==> config.mk <==
export PLATFORM = asap7
export DESIGN_NAME = slot_machine_gen
export DESIGN_NICKNAME = d
export VERILOG_FILES = /design/src/rtl/slot_machine_gen.sv
export SDC_FILE = /design/constraint.sdc
export NUM_CORES = 1
export LEC_CHECK = 0
export BUFFER_PORTS_ARGS = -buffer_cell BUFx2_ASAP7_75t_R
export CAP_MARGIN = 0
export CORE_MARGIN = 1.5
export CORE_UTILIZATION = 55
export CORNER = BC
export CTS_BUF_LIST = BUFx16f_ASAP7_75t_R
export DETAILED_ROUTE_END_ITERATION = 6
export PLACE_DENSITY = 0.74
export SLEW_MARGIN = 0
export SYNTH_ARGS = -nofsm -noshare
export SYNTH_HDL_FRONTEND = slang
export SYNTH_SLANG_ARGS = --single-unit
==> constraint.sdc <==
# times in ps, capacitances in fF
create_clock -name clk -period 290 [get_ports clk]
set_input_delay 43.5 -clock clk [delete_from_list [all_inputs] [get_ports clk]]
set_output_delay 43.5 -clock clk [all_outputs]
set_load 1 [all_outputs]
==> src/rtl/slot_machine_gen.sv <==
// Credit-tracking slot-machine core: N reels at individually divided rates,
// started by one press, stopped left to right, with a jackpot payout and blink window.
module slot_machine_gen #(
    parameter int REELS         = 3,
    parameter int SYMBOLS       = 10,
    parameter int DIV_W         = 20,
    parameter int BASE_DIV      = 10,
    parameter int DIV_STEP      = 3,
    parameter int CREDIT_W      = 8,
    parameter int INIT_CREDITS  = 5,
    parameter int PAYOUT        = 10,
    parameter int RESULT_CYCLES = 64,
    parameter int BLINK_DIV     = 8
) (
    input  logic                  clk,
    input  logic                  rst,
    input  logic                  button,
    output logic [REELS*4-1:0]    reel_syms,
    output logic [REELS-1:0]      reel_stopped,
    output logic                  blank,
    output logic                  buzzer,
    output logic [CREDIT_W-1:0]   credits,
    output logic                  busy
);

    typedef enum logic [1:0] {IDLE, SPIN, EVAL, RESULT} state_t;

    localparam int NS_W    = $clog2(REELS);
    localparam int RT_W    = $clog2(RESULT_CYCLES + 1);
    localparam int BLINK_W = $clog2(BLINK_DIV + 1);

    localparam logic [3:0]          SYM_LAST   = 4'(SYMBOLS - 1);
    localparam logic [NS_W-1:0]     LAST_REEL  = NS_W'(REELS - 1);
    localparam logic [RT_W-1:0]     RT_LAST    = RT_W'(RESULT_CYCLES - 1);
    localparam logic [BLINK_W-1:0]  BLINK_LAST = BLINK_W'(BLINK_DIV - 1);
    localparam logic [CREDIT_W:0]   CREDIT_MAX = {1'b0, {CREDIT_W{1'b1}}};

    state_t               state;
    logic                 btn_prev;
    logic                 press;
    logic [NS_W-1:0]      next_stop;
    logic [DIV_W-1:0]     div_cnt [REELS];
    logic [RT_W-1:0]      timer;
    logic [BLINK_W-1:0]   blink_cnt;
    logic                 all_equal;
    logic [CREDIT_W:0]    credit_sum;

    function automatic logic [DIV_W-1:0] period_last(input int idx);
        return DIV_W'(BASE_DIV + idx * DIV_STEP - 1);
    endfunction

    always_comb begin
        all_equal = 1'b1;
        for (int i = 1; i < REELS; i++) begin
            if (reel_syms[4*i +: 4] != reel_syms[3:0]) all_equal = 1'b0;
        end
        credit_sum = {1'b0, credits} + (CREDIT_W + 1)'(PAYOUT);
    end

    // The press is registered one edge before the FSM consumes it.
    always_ff @(posedge clk or negedge rst) begin
        if (!rst) begin
            state        <= IDLE;
            btn_prev     <= 1'b0;
            press        <= 1'b0;
            next_stop    <= '0;
            reel_syms    <= '0;
            reel_stopped <= '1;
            credits      <= CREDIT_W'(INIT_CREDITS);
            blank        <= 1'b0;
            buzzer       <= 1'b0;
            busy         <= 1'b0;
            timer        <= '0;
            blink_cnt    <= '0;
            for (int i = 0; i < REELS; i++) div_cnt[i] <= '0;
        end else begin
            btn_prev <= button;
            press    <= button & ~btn_prev;
            case (state)
                IDLE: begin
                    if (press && credits != '0) begin
                        credits      <= credits - CREDIT_W'(1);
                        reel_stopped <= '0;
                        next_stop    <= '0;
                        busy         <= 1'b1;
                        state        <= SPIN;
                    end
                end
                SPIN: begin
                    // A stop wins over an advance due on the same edge.
                    for (int i = 0; i < REELS; i++) begin
                        if (press && next_stop == NS_W'(i)) begin
                            reel_stopped[i] <= 1'b1;
                            div_cnt[i]      <= '0;
                        end else if (!reel_stopped[i]) begin
                            if (div_cnt[i] == period_last(i)) begin
                                div_cnt[i] <= '0;
                                reel_syms[4*i +: 4] <= (reel_syms[4*i +: 4] == SYM_LAST)
                                                     ? 4'd0 : reel_syms[4*i +: 4] + 4'd1;
                            end else begin
                                div_cnt[i] <= div_cnt[i] + DIV_W'(1);
                            end
                        end
                    end
                    if (press) begin
                        next_stop <= next_stop + NS_W'(1);
                        if (next_stop == LAST_REEL) state <= EVAL;
                    end
                end
                EVAL: begin
                    if (all_equal) begin
                        credits <= (credit_sum > CREDIT_MAX) ? CREDIT_MAX[CREDIT_W-1:0]
                                                             : credit_sum[CREDIT_W-1:0];
                    end
                    buzzer    <= all_equal;
                    blank     <= 1'b0;
                    timer     <= '0;
                    blink_cnt <= '0;
                    state     <= RESULT;
                end
                RESULT: begin
                    if (timer == RT_LAST) begin
                        blank  <= 1'b0;
                        buzzer <= 1'b0;
                        busy   <= 1'b0;
                        state  <= IDLE;
                    end else begin
                        timer <= timer + RT_W'(1);
                        if (blink_cnt == BLINK_LAST) begin
                            blink_cnt <= '0;
                            if (buzzer) blank <= ~blank;
                        end else begin
                            blink_cnt <= blink_cnt + BLINK_W'(1);
                        end
                    end
                end
                default: state <= IDLE;
            endcase
        end
    end

endmodule
; Yosys cells after proc, flatten, opt, wreduce, memory -nomap -nowiden
; Index checks and enable logic that the tools add are counted.
; W data, S select, Z words.
[totals]
register_bits = 103
in_bits = 3
out_inout_bits = 26
word_cells = 140
[classes]
reduce_logical = 27
eq_ne = 29
n_mux = 44
n_bitwise = 9
order_cmp = 1
n_addsub = 11
[ops]
columns = op, count
row1 = $mux W20, 9
row2 = $add A20 B1 Y20 const B, 3
row3 = $eq A20 B4 Y1 const B, 3
row4 = $mux W8, 3
row5 = $reduce_and A3 Y1, 7
row6 = $mux W4, 5
row7 = $ne A2 B2 Y1 const B, 9
row8 = $add A4 B1 Y4 const B, 4
row9 = $pmux W8 S2, 1
row10 = $reduce_and A4 Y1, 4
row11 = $pmux W7 S2, 1
row12 = $eq A4 B4 Y1 const B, 3
row13 = $mux W2, 6
row14 = $mux W1, 10
row15 = $reduce_and A2 Y1, 5
row16 = $add A8 B4 Y9 const B, 1
row17 = $gt A9 B8 Y1 const B, 1
row18 = $ne A4 B4 Y1, 2
row19 = $not A1 Y1, 8
row20 = $pmux W2 S4, 1
row21 = $pmux W4 S2, 1
row22 = $reduce_bool A2 Y1, 4
row23 = $reduce_bool A8 Y1, 1
row24 = $sub A8 B1 Y8 const B, 1
row25 = 16 further kinds, 28

; Logic depth before layout (Yosys ltp)
; Gate-level depths: netlist of run 1.
[depth]
word_depth = 5
ltp_mapped = 8
ltp_nobuf = 5

; Worst setup path after synthesis of run 1
; Ideal clock, no wire load.
[synth_timing]
kind = reg-to-reg
start = register div_cnt[40] (netlist name)
end = register div_cnt[58] (netlist name)
setup_time_ps = 14.6
arrival_time_ps = 206.4
path_stages_with_launch = 7
setup_slack_ps = 68.9
n_path_buf = 1
synth_period_minus_slack_ps = 221.1
required_time_ps = 275.4
cell_sequence = DFFASRHQNx1 OR4x1 BUFx2 OR3x1 OR5x1 OAI21x1 AND2x2
[synth_between]
elab_chain_cells = 4
elab_cells_between_ends = 5
classes_between = add/sub (1) / eq/ne (1) / mux (3)
[synth_lines]
columns = element, line_no
row1 = "start, declared", 42  ; logic [DIV_W-1:0] div_cnt [REELS];
row2 = "start signal, assigned by index", 101  ; div_cnt[i] <= div_cnt[i] + DIV_W'(1);
row3 = $add A20 B1 Y20 or $eq A20 B4 Y1 (tied branches), "101, 96"
row4 = $mux W20 (*), 96  ; if (div_cnt[i] == period_last(i)) begin
row5 = $mux W20 (*), 95  ; end else if (!reel_stopped[i]) begin
row6 = $mux W20 (*), 92  ; if (press && next_stop == NS_W'(i)) begin
; Mark *: on every way between the ends. The rest lies on a longest branch, timed or not. The select of a mux whose other input is x is not followed.
; A chain may end at the register's enable or synchronous reset.

; Final worst setup path of run 1
[layout_timing]
start = register credits[0]
end = register credits[7]
[layout_between]
elab_chain_cells = 5
elab_cells_between_ends = 11
classes_between = add/sub (2) / order compare (1) / eq/ne (1) / mux (4) / reduce/logical (3)
[layout_lines]
columns = element, line_no
row1 = "start, declared", 22  ; output logic [CREDIT_W-1:0] credits,
row2 = "start signal, assigned", 69  ; credits <= CREDIT_W'(INIT_CREDITS);
row3 = "start signal, assigned", 82  ; credits <= credits - CREDIT_W'(1);
row4 = "start signal, assigned", 112  ; credits <= (credit_sum > CREDIT_MAX) ? CREDIT_MAX[CREDIT_W-1:0]
row5 = $add A8 B4 Y9, 57  ; credit_sum = {1'b0, credits} + (CREDIT_W + 1)'(PAYOUT);
row6 = $gt A9 B8 Y1, 112
row7 = $mux W8, 112
row8 = $mux W8, 111  ; if (all_equal) begin
row9 = $pmux W8 S2, 79  ; case (state)
; Parallel ways exist; a longest one is shown, timed or not. The select of a mux whose other input is x is not followed.

==> impl_results.md, run 1 <==
* IO Port Bufs at 28
* Clock Skew at between 3 and 4 ps
* Max incr delay on CP at approximately 56 ps
* Clk Latency, worst-skew pair at just under 40 ps
* Netlist Area Pre-Place at 91.8 um^2
* CTS tree: done
* Reg2Reg Depth at 5
* DRC at 0
* Fin. Hold Viols at 0
* Synthesis-to-layout area growth at 11.0%
* PnR Total Power at roughly 820 uW
* TritonCTS buffer count at 9
* Worst setup SP type: flop
* Count of final setup violators at 0
* GR Util All Layers at 0.0848
* Vias in the first global route at roughly 6100
* Min Tclk post-route at 250 ps
* Post-CTS resize count at 0
* Die Footprint at ~250 um^2
* Critical Path Start: credits[0]
* Area of the multi-input gates at between 40 and 50 um^2
* Initial DRC count at between 200 and 300
* Yosys warning total at 1
* Seq. cell area at 39.0 um^2
* R2r endpoint: credits[7]
* WP buf/inv at 0
* Status: finished, final reports clean
* Detailed placement HPWL at approximately 1200 um
* Clock Path Buffers at 2
* Router iterations before antenna repair at 4
* Hold-fix buffers, CTS at 0
* Antenna Cells at 0
* # H-tree levels at 3
* WL final at 1720 um
* Core Box Area at about 160 um^2
* Boundary Pins at 29
* # rows at 47
* Vias after detailed routing at between 6000 and 7000
* First-pass GRT wire length at between 2000 and 3000 um
* Die X at about 16 um
* Req. time, crit path at between 300 and 400 ps
* Flop-to-flop setup slack at about 40 ps
* Unrepaired setup endpoints after global routing: no
* CP Capture Type: flop
* Crit-path leading delay family: simple AND/OR/NAND/NOR gates
* Distinct cells, synth at 38
* Worst Hold Class: in -> reg
* Synthesized instance count at roughly 660
* Fmax achieved at roughly 4000 MHz
* CTS sink count at ~100
* Period Utilization, post-route at 0.863
* Maximum VDD drop at roughly 3800 uV
* Mean Syn Cell Area at between 0.1 and 0.15 um^2
* Dpl ws at between 40 and 50 ps
* Power Density at 8040 mW/mm^2
* Worst slew margin at 0.638
* GP Congestion at 0.579
* Max Slew Vio Count at 0
* Critical Path, Cell by Cell: AND4x1 > AND5x1 > OR4x2 > NAND2x1 > OA211x2
* Initial core utilization at 0.563
* Worst Setup EP: credits[7]
* Post-Route Setup TNS at 0 ps
* Setup CP Type: reg -> reg
* Leakage at around 52 nW
* Slew @ Worst Pin at 116 ps
* Reg2Reg Launch Point: credits[0]
* Area of placed instances at 98.5 um^2
* Post-synth top area share at 0.426
* CTS Root Cell: BUFx16f
* Vias per inst at 7.72
* Critical path peak fanout at 14
* Post-CTS setup buffers at 0
* Clock Pin Slew Worst Setup and Hold Paths at 9 ps
* Yosys reg bits at 103
* CP max-delay cell: DFFASRHQNx1
* Synth area leaders: DFFASRHQNx1 43%, OA21x2 6.1%, OAI21x1 5.6%
* Die height at about 16 um
* Fill count at around 860
* Fin area at between 100 and 150 um^2
* Arrival time at the worst endpoint at between 200 and 300 ps
* Synth area leader: DFFASRHQNx1
* Post-synthesis sequential area ratio at 0.426
* Largest net degree at the start of global routing at 45
* Routed Antenna Nets at 0
* Nets at roughly 770
* Max-cap violations at 0
* PnR worst setup slack at 39.7 ps
* Congestion Overflow GR at 0
* Share of cells above drive strength 1 at 0.205
* Crit path depth at 5
* Average wire per standard cell at 1.98 um
-- layer usage --
| layer | GRT usage | routed length (um) | up-vias |
|---|---|---|---|
| M7 | 0 | 0 | - |
| M1 | - | - | 2488 |
| M5 | 0.0203 | 30 | 0 |
| M6 | 0 | 0 | 0 |
| M2 | 0.192 | 620 | 3780 |
| M3 | 0.183 | 930 | 403 |
| M4 | 0.0162 | 140 | 29 |
-- layout by cell type, fill, tap and decap left out, drive strengths merged --
cell,count
NAND3,1
AND5,9
OAI22,4
OAI21,44
OA21,55
NOR2,22
TIEHI,103
BUF,46
INV,79
OR4,30
AOI211,3
NAND2,18
XNOR2,12
OR5,12
OR2,11
AO32,9
AOI21,21
AND3,27
OA31,1
OR3,48
AND4,23
AO221,4
OA211,6
AOI22,5
AND2,18
AO22,2
NOR3,6
AO21,52
DFFASRHQN,103
-- worst register-to-register path: stages (launching register included) --
cell and delay (ps):
DFFASRHQNx1 56, AND4x1 32, AND5x1 28, OR4x2 49, NAND2x1 41, OA211x2 29
-- sequential cells by signal (all words and copies together), names as in the netlist, 2 cells and up --
register	flops
reel_stopped	3
blink_cnt	4
next_stop	2
credits	8
reel_syms	12
timer	7
state	2
div_cnt	60
-- where the power goes --
group          total, mW  internal [mW]  switching [mW]
Combinational     0.0274        0.00256          0.0248
Clock              0.499          0.289           0.210
Sequential         0.292          0.291        0.000619
Total              0.818          0.583           0.236
-- per-stage QoR --
step | cells | hold slack, ps | utilization
floorplan | 760 | 17.7 | -
global placement | 852 | 40.1 | 0.604
detailed placement | 852 | 40.1 | 0.604
CTS | 868 | 2.90 | 0.624
global route | 868 | 3.24 | 0.624
finish | 868 | 5.04 | 0.624
-- area by class of cell --
cell class,count,share of cell area
Sequential cell,103,0.384
Multi-Input combinational cell,443,0.454
Inverter,72,0.0309
Clock buffer,9,0.0284
Timing Repair Buffer,37,0.0284
Clock inverter,7,0.00387
Tap cell,94,0.0269
Tie cell,103,0.0443
-- worst min path at each step --
stage	from	to	slack, ps	depth (start not counted)
3_5_place_dp	btn_prev	press	40	1
4_1_cts	button	btn_prev	3	1
2_1_floorplan	rst	credits[0]	18	0
6_report	button	btn_prev	5	1
3_3_place_gp	btn_prev	press	40	1
5_1_grt	button	btn_prev	3	1
-- cell families after synthesis --
logic type / synth area share
compound gates: 0.244
xor+xnor: 0.0210
buf+inv: 0.0704
flops: 0.426
other cells: 0.000477
simple gates: 0.238
-- cell usage after synthesis (all sizes together) --
cell / number
NOR3: 6
OA21: 55
OAI22: 4
INV: 72
AO22: 2
AND4: 23
OR3: 48
AO21: 52
NAND2: 18
TIEHI: 1
AOI211: 3
OR4: 30
OR2: 11
DFFASRHQN: 103
AOI22: 5
OR5: 12
AOI21: 21
AND2: 18
OAI21: 44
NOR2: 22
AO32: 9
NAND3: 1
AND3: 27
AO221: 4
OA31: 1
AND5: 9
OA211: 6
XNOR2: 12
BUF: 39
(Power assumes the default switching activity.)
==> run 2, diff against run 1 <==
REMOVE_ABC_BUFFERS = 1   (was default)
==> impl_results.md, run 2 (synthesis results as in run 1) <==
* Status: finished, final reports clean
* Worst Setup EP: credits[7]
* Worst slew margin at 0.614
* Reg2Reg Launch Point: state[1]
* Area of the multi-input gates at 46.2 um^2
* Share of cells above drive strength 1 at 0.210
* GP Congestion at between 0.5 and 0.6
* Core Box Area at around 160 um^2
* Reg2Reg Depth at 5
* Max-cap violations at 0
* Post-Route Setup TNS at 0 ps
* # H-tree levels at 3
* Critical Path Start: state[1]
* Flop-to-flop setup slack at 37 ps
* Max layer used: M5
* Req. time, crit path at 315 ps
* Die X at 15.9 um
* Max Slew Vio Count at 0
* Vias in the first global route at just over 6000
* CTS Root Cell: BUFx16f
* Leakage at between 50 and 60 nW
* First-pass GRT wire length at between 2000 and 3000 um
* Critical path peak fanout at 11
* Vias after detailed routing at a little under 7000
* # rows at 47
* Hold-fix buffers, CTS at 0
* Routed wl M3 at 927 um
* Unrepaired setup endpoints after global routing: no
* Critical Path, Cell by Cell: INVx1 > NAND2x1 > OR5x1 > NAND2x1 > OA211x2
* Fin. Hold Viols at 0
* Non-Filler Instances at around 870
* Max reg flops at 60
* DRC at 0
* Congestion Overflow GR at 0
* TritonCTS buffer count at 9
* Fmax achieved at roughly 4000 MHz
* Routed Antenna Nets at 0
* WL final at around 1700 um
* Count of final setup violators at 0
* Vias per inst at 7.79
* Top reg by flops: div_cnt
* Period Utilization, post-route at 0.871
* Area of placed instances at approximately 99 um^2
* CTS tree: done
* IO Port Bufs at 28
* Clock Path Buffers at 2
* Seq. cell area at slightly below 40 um^2
* Boundary Pins at 29
* Worst setup SP type: flop
* Clock Pin Slew Worst Setup and Hold Paths at about 11 ps
* PnR Total Power at around 840 uW
* Die height at 15.9 um
* Min Tclk post-route at 253 ps
* Largest regs: div_cnt (60), reel_syms (12), credits (8)
* Largest net degree at the start of global routing at 32
* Maximum VDD drop at roughly 5000 uV
* Arrival time at the worst endpoint at around 280 ps
* PnR worst setup slack at roughly 37 ps
* DRT M2 WL at approximately 620 um
* Max incr delay on CP at between 60 and 70 ps
* Antenna Cells at 0
* Most Frequent Cell on Critical Path: NAND2x1
* Clk Latency, worst-skew pair at about 41 ps
* R2r endpoint: credits[7]
* Placed instance count at approximately 860
* Worst Hold Class: in -> reg
* Fin area at roughly 100 um^2
* Initial core utilization at 0.563
* Die Footprint at roughly 250 um^2
* CP max-delay cell: DFFASRHQNx1
* Post-CTS resize count at 0
* Most frequent cells in the layout: 103 x DFFASRHQNx1, 103 x TIEHIx1, 72 x INVx1
* Post-CTS setup buffers at 0
* Setup CP Type: reg -> reg
* Slew @ Worst Pin at ~120 ps
* Nets at slightly below 800
* CP Capture Type: flop
* M4 wire length at between 150 and 200 um
* Dpl ws at between 40 and 50 ps
* Detailed placement HPWL at ~1200 um
* Average wire per standard cell at 2.00 um
* Synthesis-to-layout area growth at 11.7%
* Router iterations before antenna repair at 4
* CTS sink count at 103
* Clock Skew at approximately 4.4 ps
* Initial DRC count at around 200
* Power Density at 8230 mW/mm^2
* GR Util All Layers at 0.0846
* Fill count at between 800 and 900
run 2: cell types whose count changed in the layout (fill, tap and decap cells not counted):
cell and change:
INVx1 -1, INVx3 +5, INVx4 +1, INVx2 -6, BUFx3 +3, CKINVDCx5p33 +1
run 2: critical path, delay by kind of cell, from the launching register on:
family | cells | cell delay [ps]
and+or+nand+nor | 3 | 106
AOI/OAI and AO/OA | 1 | 28
DFF | 1 | 63
buffers and inverters | 1 | 40
run 2: worst min path at each step:
stage | from | endpoint | cells after the start | slack, ps
CTS | button | btn_prev | 1 | 3
detailed placement | btn_prev | press | 1 | 39
global placement | btn_prev | press | 1 | 39
global route | button | btn_prev | 1 | 3
finish | button | btn_prev | 1 | 4
floorplan | rst | credits[0] | 0 | 18
run 2: per-layer routing:
metal | vias to the layer above | track usage
M7 | - | 0
M6 | 0 | 0
M5 | 0 | 0.0177
M4 | 39 | 0.0220
M3 | 422 | 0.184
M2 | 3834 | 0.186
M1 | 2494 | -
run 2: report_power, final:
group,switching (mW),internal (mW),total (mW),leakage [nW]
sequential,0.000700,0.291,0.292,10.2
clock,0.227,0.295,0.523,3.34
combinational,0.0251,0.00334,0.0285,38.9
total,0.253,0.590,0.843,52.5
run 2: area by class of cell:
class	instances	share of cell area
Timing Repair Buffer	40	0.0307
Tap cell	94	0.0268
Multi-Input combinational cell	443	0.451
Clock inverter	7	0.00754
Sequential cell	103	0.381
Inverter	72	0.0307
Clock buffer	9	0.0282
Tie cell	103	0.0440
run 2: per-stage QoR:
| stage | util | hold WS [ps] |
|---|---|---|
| floorplan | - | 17.7 |
| global placement | 0.606 | 39.3 |
| detailed placement | 0.606 | 38.9 |
| CTS | 0.628 | 2.74 |
| global route | 0.628 | 2.90 |
| finish | 0.628 | 4.30 |
==> run 3, diff against run 2 <==
CORE_UTILIZATION = 28   (was 55)
PLACE_DENSITY = default   (was 0.74)
clock period = 300 ps   (was 290 ps; I/O delays follow)
==> impl_results.md, run 3 (synthesis results as in run 1) <==
* Status: finished, final reports clean
* DRC at 0
* Detailed placement HPWL at approximately 1300 um
* Leakage at 52.0 nW
* Die Footprint at 445 um^2
* Initial core utilization at 0.285
* # rows at between 60 and 70
* Critical Path Start: state[1]
* GP Congestion at about 0.54
* Top reg by flops: div_cnt
* Clk Latency, worst-skew pair at slightly above 40 ps
* Max-cap violations at 0
* Worst slew margin at 0.619
* CP Capture Type: flop
* PnR Total Power at roughly 800 uW
* Hold path start: button
* First-pass GRT wire length at around 2900 um
* Worst Hold Class: in -> reg
* Worst setup SP type: flop
* Min Tclk post-route at about 250 ps
* Slew @ Worst Pin at ~120 ps
* Average wire per standard cell at about 2.0 um
* Maximum VDD drop at 4730 uV
* Setup CP Type: reg -> reg
* Reg2Reg Depth at 5
* Post-CTS setup buffers at 0
* CTS Root Cell: BUFx16f
* Power Density at roughly 8000 mW/mm^2
* Max reg flops at 60
* CTS tree: done
* Largest net degree at the start of global routing at 32
* Fmax achieved at roughly 4000 MHz
* Die X at around 21 um
* Non-Filler Instances at just over 900
* Critical path peak fanout at 11
* Vias in the first global route at 5751
* Post-Route Setup TNS at 0 ps
* Layout Utilization at 0.319
* Most frequent cells in the layout: 103 x DFFASRHQNx1, 103 x TIEHIx1, 72 x INVx1
* Clock Skew at between 4 and 5 ps
* Arrival time at the worst endpoint at roughly 280 ps
* Antenna Cells at 0
* Router iterations before antenna repair at 4
* Placed instance count at 890
* Period Utilization, post-route at 0.846
* Routed Antenna Nets at 0
* Share of cells above drive strength 1 at 0.207
* Unrepaired setup endpoints after global routing: no
* Largest regs: div_cnt (60), reel_syms (12), credits (8)
* Max Slew Vio Count at 0
* Hold-fix buffers, CTS at 0
* Congestion Overflow GR at 0
* Synthesis-to-layout area growth at 12.2%
* WL final at between 1500 and 2000 um
* Clock Pin Slew Worst Setup and Hold Paths at 10 ps
* Die height at ~21 um
* Post-CTS resize count at 0
* Clock Path Buffers at 2
* Core Box Area at between 300 and 400 um^2
* Vias after detailed routing at about 6500
* Nets at roughly 770
* Req. time, crit path at approximately 320 ps
* Initial DRC count at 166
* Hold depth at 1
* Fin. Hold Viols at 0
* IO Port Bufs at 28
* Vias per inst at about 7
* Reg2Reg Launch Point: state[1]
* CTS sink count at roughly 100
* # H-tree levels at 3
* Count of final setup violators at 0
* TritonCTS buffer count at 9
* GR Util All Layers at 0.0489
* Boundary Pins at 29
[run 3: changes by cell type in the layout (fill, tap and decap cells not counted)]
cell          delta
BUFx3            -2
INVx3            -3
INVx4            +1
BUFx6f           -1
CKINVDCx5p33     -1
INVx2            +3
[run 3: worst max-delay path: stages, from the launching register on]
cell,delay [ps]
DFFASRHQNx1,63
INVx1,41
NAND2x1,14
OR5x1,53
NAND2x1,37
OA211x2,27
[run 3: worst paths after layout]
kind,to,slack [ps]
max in group asynchronous,div_cnt[35],203
worst max-delay path,credits[7],46
min in group asynchronous,credits[7],26
worst min register to register,press,39
worst min-delay path,btn_prev,6
worst max register to register,credits[7],46
[run 3: final cells by class]
cell class,count,area (um^2)
clock buffer,9,2.89
clock inverter,7,0.496
fill,1519,219
inverter,72,3.15
multi-input combinational,443,46.2
sequential,103,39.0
tap,132,3.85
tie,103,4.51
timing repair buffer,37,2.83
[run 3: metrics by stage]
| step | setup slack, ps | area [um^2] | hold slack [ps] |
|---|---|---|---|
| after CTS | 48.2 | 103 | 4.33 |
| after global routing | 36.1 | 103 | 4.36 |
| after detailed placement | 51.3 | 99.6 | 39.5 |
| after global placement | 55.9 | 99.6 | 39.5 |
| final | 46.1 | 103 | 6.31 |
| after floorplan | 11.7 | 92.9 | 19.2 |
[run 3: per-layer routing]
layer / global-route usage / wire [um] / vias to the layer above
M7: 0 / 0 / -
M6: 0 / 0 / 0
M5: 0.00826 / 23 / 0
M4: 0.0125 / 107 / 24
M3: 0.0987 / 916 / 222
M2: 0.118 / 751 / 3723
M1: - / - / 2488
[run 3: power by group]
group	total, mW	internal, mW	switching, mW
clock network	0.494	0.283	0.211
registers	0.282	0.281	0.000655
logic	0.0263	0.00252	0.0238
